===== src/rtl/stream_fifo.sv =====
// Synchronous valid/ready stream FIFO with registered outputs and no bypass path.
// Define STREAM_FIFO_COUNT_EN to expose the occupancy on the count port.
module stream_fifo #(
    parameter int unsigned WIDTH = 8,
    parameter int unsigned DEPTH = 4
) (
    input  logic                   clk,
    input  logic                   rst,
    input  logic [WIDTH-1:0]       in,
    input  logic                   in_valid,
    output logic                   in_ready,
    output logic [WIDTH-1:0]       out,
    output logic                   out_valid,
    input  logic                   out_ready
`ifdef STREAM_FIFO_COUNT_EN
    ,
    output logic [$clog2(DEPTH):0] count
`endif
);

    localparam int unsigned PtrW = $clog2(DEPTH);
    localparam int unsigned CntW = PtrW + 1;

    localparam logic [PtrW-1:0] PtrOne  = PtrW'(1);
    localparam logic [CntW-1:0] CntOne  = CntW'(1);
    localparam logic [CntW-1:0] CntZero = '0;
    localparam logic [CntW-1:0] CntFull = CntW'(DEPTH);

    logic [WIDTH-1:0] mem_q [DEPTH];

    logic [PtrW-1:0] wr_ptr_q, wr_ptr_d;
    logic [PtrW-1:0] rd_ptr_q, rd_ptr_d;
    logic [CntW-1:0] occ_q, occ_d;

    logic push;
    logic pop;

    // Handshake flags depend only on registered occupancy, never on the peer's inputs.
    assign in_ready  = (occ_q != CntFull);
    assign out_valid = (occ_q != CntZero);
    assign out       = mem_q[rd_ptr_q];

    assign push = in_valid && in_ready;
    assign pop  = out_valid && out_ready;

    always_comb begin
        wr_ptr_d = wr_ptr_q;
        rd_ptr_d = rd_ptr_q;
        occ_d    = occ_q;
        if (push) begin
            wr_ptr_d = wr_ptr_q + PtrOne;
        end
        if (pop) begin
            rd_ptr_d = rd_ptr_q + PtrOne;
        end
        case ({push, pop})
            2'b10:   occ_d = occ_q + CntOne;
            2'b01:   occ_d = occ_q - CntOne;
            default: occ_d = occ_q;
        endcase
    end

    always_ff @(posedge clk or posedge rst) begin
        if (rst) begin
            wr_ptr_q <= '0;
            rd_ptr_q <= '0;
            occ_q    <= '0;
        end else begin
            wr_ptr_q <= wr_ptr_d;
            rd_ptr_q <= rd_ptr_d;
            occ_q    <= occ_d;
        end
    end

    // Storage is deliberately not reset; its contents are ignored while empty.
    always_ff @(posedge clk) begin
        if (push) begin
            mem_q[wr_ptr_q] <= in;
        end
    end

`ifdef STREAM_FIFO_COUNT_EN
    assign count = occ_q;
`endif

endmodule

===== config.mk =====
export PLATFORM = ihp-sg13g2
export DESIGN_NAME = stream_fifo
export DESIGN_NICKNAME = d
export VERILOG_FILES = /design/src/rtl/stream_fifo.sv
export SDC_FILE = /design/constraint.sdc
export NUM_CORES = 1
export LEC_CHECK = 0
export ABC_CLOCK_PERIOD_IN_PS = 2100
export BUFFER_PORTS_ARGS = -buffer_cell sg13g2_buf_2
export CAP_MARGIN = 20
export CORE_MARGIN = 17
export CORE_UTILIZATION = 50
export DETAILED_ROUTE_END_ITERATION = 12
export PLACE_DENSITY = 0.72
export REMOVE_ABC_BUFFERS = 1
export SYNTH_ARGS = -nofsm -noshare
export SYNTH_HDL_FRONTEND = slang
export SYNTH_SLANG_ARGS = --single-unit

===== constraint.sdc =====
create_clock -name clk -period 2.1 [get_ports clk]
set_input_delay 0.21 -clock clk [delete_from_list [all_inputs] [get_ports clk]]
set_output_delay 0.21 -clock clk [all_outputs]
set_load 0.02 [all_outputs]

==> results.py, run 1 <==
metrics = {
    "outcome": {
        "outcome": "finished, final reports clean",
    },
    "cts": {
        "ctsHoldBuffers": 0,
        "postCtsSetupBuffers": 0,
        "cts_buffers": 9,
        "clock_path_buffers": 2,
        "clkTransAtPathRegs_ns": 0.04,
        "cts_root_buf": "buf_4",
        "post_cts_resized": 0,
        "insertion_delay_ns": 0.22,
        "cts_sinks": 39,
        "cts-htree-levels": 3,
        "cts_tree": "done",
    },
    "setup_path": {
        "crit_path_end_kind": "flop",
        "cp_cell_sequence": "nor2_2, nand2_2, nand4_1, mux2_1",
        "cp_max_fo": 8,
        "crit_slowest_cell": "nand4_1",
        "required_ns": 2.20,
        "cp.arrival_ns": 1.57,
        "critPathKind": "reg -> reg",
        "start_kind": "flop",
        "max_stage_delay_ns": 0.66,
    },
    "sta": {
        "drv_fanout": 0,
        "slew_headroom_pct": 68.82,
        "max_freq_mhz": 680.4,
        "period_minus_slack_ns": 1.470,
        "skew_ns": 0.004513,
        "slew_viol_final": 0,
        "tns_ns": 0,
        "setup_violations": 0,
        "worst_pin_slew_ns": 0.7819,
        "rsz0062_at_grt": "no",
        "period_share_pct": 69.99,
        "hold_viol": 0,
    },
    "layout": {
        "final_nets": 198,
        "drive_above_1_share_pct": 17.84,
        "seq_area_um2": 1911,
        "final_common_cell": "dfrbpq_1",
        "final_cell_mix": "dfrbpq_1 (39), mux2_1 (33), tiehi (32)",
        "fillerInstances": 337,
        "syn_to_final_growth_pct": 13.76,
        "diodes": 0,
        "utilization_pct": 58.72,
        "multiInputGateArea_um2": 1252,
    },
    "route": {
        "drt_iter0_markers": 85,
        "vias": 1112,
        "vias_per_cell": 6.011,
        "dr_wl_metal3_um": 2141,
        "wl_metal2_um": 2883,
        "drc_errors": 0,
        "avgRoutedWirePerCell_um": 27.45,
        "drt_pre_antenna_iters": 4,
        "ant_nets": 0,
        "top_layer_used": "Metal4",
        "wl_um": 5078,
        "metal4WireLength_um": 53,
    },
    "global_routing": {
        "gr-total-overflow": 0,
        "grt_antenna_before_repair": 0,
        "grt_pass1_wl_um": 7740,
        "grt_max_degree": 9,
        "first_global_vias": 1187,
        "track_usage_pct": 5.477,
    },
    "floorplanning": {
        "die_area_um2": 13350,
        "taps": 0,
        "initial_utilization_pct": 51.62,
        "die_h_um": 115.5,
        "rows": 21,
        "core_um2": 6439,
        "io-pin-count": 22,
        "die_x_um": 115.5,
    },
    "place": {
        "portBuffers": 21,
        "routabilityCongestion": 0.4729,
        "dp_hpwl_um": 3820,
    },
    "synthesis": {
        "ys_ff_latch": 39,
        "netlist_area_um2": 3324,
        "ys_types": 25,
        "synth_warnings": 1,
        "synth-seq-area-share_pct": 57.48,
        "syn_avg_cell_area_um2": 26.38,
        "syn_inst": 126,
        "synth_top_flop_cell": "dfrbpq_1",
    },
    "power_and_ir_drop": {
        "p_leak_nw": 186.8,
        "ir_drop_mv": 4.528,
        "pwr_density_cell_nw_per_um2": 770.1,
    },
    "hold_path": {
        "hp-class": "in -> reg",
    },
    "job": {
        "maxCapViolations": 0,
    },
}
==> metrics by stage <==
step | hold WS, ns | setup WS, ns | total power, mW | std cells | area [µm²]
after global routing | 0.1832 | 0.5368 | 3.041 | 185 | 3781
after CTS | 0.1912 | 0.6160 | 2.935 | 185 | 3781
after floorplan | 0.2784 | 0.9535 | 2.317 | 148 | 3411
after detailed placement | 0.3104 | 0.7047 | 2.613 | 175 | 3645
final | 0.2011 | 0.6302 | 2.912 | 185 | 3781
after global placement | 0.2957 | 0.6998 | 2.571 | 175 | 3645
==> synthesized netlist by cell type, drive strengths merged (3+ instances only) <==
master / n / area share [%]
a21oi: 3 / 0.82
and4: 3 / 1.4
buf: 9 / 4.1
dfrbpq: 39 / 57
inv: 3 / 0.49
mux2: 33 / 18
mux4: 8 / 9.2
nand2: 4 / 0.98
nand2b: 3 / 0.82
nand3: 3 / 0.82
nor2b: 3 / 0.82
xnor2: 4 / 1.7
==> registers in the layout, summed over array words and instances (netlist names) <==
name,cells
mem_q,32
wr_ptr_q,2
occ_q,3
rd_ptr_q,2
==> worst paths after layout <==
check	to	cells past startpoint	from	slack, ns
max	mem_q[3][3]	4	occ_q[1]	0.63
min	mem_q[2][6]	2	in[6]	0.20
max reg2reg	mem_q[3][3]	4	occ_q[1]	0.63
min reg2reg	wr_ptr_q[1]	1	wr_ptr_q[1]	0.32
max in group asynchronous	occ_q[2]	2	rst	1.72
min in group asynchronous	wr_ptr_q[1]	2	rst	0.36
==> kinds of logic after synthesis <==
family | share of synthesized area (%)
flops | 57.48
simple gates | 6.550
other cells | 0.2183
compound gates | 2.183
mux | 27.18
xor+xnor | 1.747
buf+inv | 4.640
==> final cells by class <==
class	instances	area share, %
Sequential cell	39	50.53
Timing Repair Buffer	27	6.190
Inverter	3	0.4319
Clock buffer	9	3.455
Tie cell	32	6.142
Multi-Input combinational cell	74	33.11
Clock inverter	1	0.1440
==> power by group <==
| part | switching [mW] | internal, mW |
|---|---|---|
| clock network | 0.161 | 0.158 |
| registers | 0.181 | 1.52 |
| logic | 0.356 | 0.537 |
==> layer usage <==
metal	vias up	global-route usage, %
Metal1	588	-
Metal2	501	14.76
Metal3	23	8.047
Metal4	0	0
Metal5	-	0
==> critical path, delay by kind of cell, from the launching register on <==
| family | cells | cell delay (ns) |
|---|---|---|
| and+or+nand+nor | 3 | 0.81 |
| muxes | 1 | 0.28 |
| DFF | 1 | 0.26 |
(Power assumes the default switching activity.)
==> run 2, diff against run 1 <==
ABC_CLOCK_PERIOD_IN_PS = 1500   (was 2100)
clock period = 1.5 ns   (was 2.1 ns; I/O delays follow)
==> run 2 against run 1 <==
Power is 39% higher; critical path depth stayed put; cell count stayed put; die area stayed put; sequential power is 39% higher; final area is 0.24% higher; sequential share of layout area is 0.12 points lower; clock power is 39% higher; first-iteration DRC count is 47% lower; core utilization is 0.14 points higher; non-clock buffer count stayed put; register-to-register slack worse by 0.48 ns.
==> results.py, run 2 (synthesis results as in run 1) <==
metrics = {
    "hold_path": {
        "hold_start": "in[1]",
        "hp-class": "in -> reg",
        "whs_path_depth": 2,
        "holdPathEnd": "mem_q[0][1]",
    },
    "sta": {
        "worst_pin_slew_ns": 0.6632,
        "skew_ns": 0.005267,
        "worst_slack_ns": 0.1495,
        "drv_fanout": 0,
        "setup_violations": 0,
        "hold_viol": 0,
        "rsz0062_at_grt": "no",
        "tns_ns": 0,
        "period_share_pct": 90.03,
        "max_freq_mhz": 740.5,
        "slew_viol_final": 0,
        "period_minus_slack_ns": 1.350,
        "slew_headroom_pct": 73.55,
    },
    "route": {
        "drc_errors": 0,
        "ant_nets": 0,
        "avgRoutedWirePerCell_um": 26.56,
        "dr_wl_metal3_um": 2060,
        "vias_per_cell": 5.903,
        "vias": 1092,
        "wl_metal2_um": 2709,
        "drt_iter0_markers": 45,
        "drt_pre_antenna_iters": 4,
        "metal4WireLength_um": 144,
        "wl_um": 4914,
    },
    "cts": {
        "cts_root_buf": "buf_4",
        "ctsHoldBuffers": 0,
        "clock_path_buffers": 2,
        "clkTransAtPathRegs_ns": 0.04,
        "cts-htree-levels": 3,
        "insertion_delay_ns": 0.22,
        "cts_buffers": 9,
        "post_cts_resized": 0,
        "cts_sinks": 39,
        "cts_tree": "done",
        "postCtsSetupBuffers": 0,
    },
    "outcome": {
        "outcome": "finished, final reports clean",
    },
    "floorplanning": {
        "die_x_um": 115.5,
        "die_area_um2": 13350,
        "initial_utilization_pct": 51.62,
        "rows": 21,
        "io-pin-count": 22,
        "die_h_um": 115.5,
        "core_um2": 6439,
        "taps": 0,
    },
    "layout": {
        "regMostFlops": "mem_q",
        "largest_register_ffs": 32,
        "top_regs": "mem_q x32, occ_q x3",
        "layout.cells.non_filler": 185,
        "final_common_cell": "dfrbpq_1",
        "drive_above_1_share_pct": 18.92,
        "final_nets": 198,
        "syn_to_final_growth_pct": 14.03,
        "final_cell_mix": "dfrbpq_1 (39), mux2_1 (33), tiehi (32)",
        "diodes": 0,
    },
    "global_routing": {
        "grt_pass1_wl_um": 8013,
        "first_global_vias": 1196,
        "grt_antenna_before_repair": 0,
        "track_usage_pct": 5.515,
        "grt_max_degree": 9,
        "gr-total-overflow": 0,
    },
    "power_and_ir_drop": {
        "ir_drop_mv": 6.856,
        "pwr_density_cell_nw_per_um2": 1072,
        "p_total_mw": 4.062,
        "p_leak_nw": 187.4,
    },
    "setup_path": {
        "cp_max_fo": 8,
        "r2r-end": "mem_q[3][6]",
        "r2r-start": "occ_q[1]",
        "critPathKind": "reg -> reg",
        "max_stage_delay_ns": 0.57,
        "start_kind": "flop",
        "cp.arrival_ns": 1.45,
        "crit_path_end_kind": "flop",
        "cp_cell_sequence": "nor2_2, nand2_2, nand4_1, mux2_1",
        "reg2reg_depth": 4,
        "regToRegSetupSlack_ns": 0.15,
        "required_ns": 1.60,
        "crit_slowest_cell": "nand4_1",
        "crit_start": "occ_q[1]",
    },
    "place": {
        "dp_cells": 174,
        "portBuffers": 21,
        "routabilityCongestion": 0.4675,
        "dp_hpwl_um": 3709,
        "pre_cts_slack_ns": 0.05846,
    },
    "job": {
        "maxCapViolations": 0,
    },
}
run 2: cell types whose count changed in the layout (fill, tap and decap cells not counted):
cell	change
buf_1	-2
buf_2	+1
buf_4	+1
run 2: worst max-delay path: cells and delay by family (launching register included):
family / cells / cell delay (ns)
flops: 1 / 0.26
mux: 1 / 0.26
simple gates: 3 / 0.71
run 2: layer usage:
layer   GRT usage (%)  share of wire [%]
Metal5              0                  0
Metal4              0                2.9
Metal3          8.283                 42
Metal2          14.62                 55
run 2: worst max path at each step:
stage	to	slack [ns]	cells past startpoint
after global placement	mem_q[0][3]	0.09	4
after CTS	mem_q[0][0]	0.02	4
final	mem_q[3][6]	0.15	4
after floorplan	mem_q[0][0]	0.35	4
after detailed placement	mem_q[0][0]	0.06	4
after global routing	mem_q[3][6]	0.01	4
run 2: through the flow:
stage               util, %  area, µm²  hold slack (ns)
global placement      56.52       3640           0.2947
CTS                   58.64       3776           0.1306
finish                58.86       3790           0.1397
global route          58.86       3790           0.1209
detailed placement    56.52       3640           0.2998
floorplan                 -       3411           0.2647
run 2: cell type report:
class,instances,area [µm²]
fillers,335,2649
flip-flops and latches,39,1911
multi-input cells,74,1252
repair buffers,27,243.1
tie cells,32,232.2
clock buffers,9,130.6
inverters,3,16.33
clock inverters,1,5.443
run 2: where the power goes:
part           total (mW)  internal [mW]  switching [mW]
Sequential           2.36           2.13           0.235
Combinational        1.26          0.758           0.498
Clock               0.445          0.222           0.224
Total                4.06           3.11           0.957
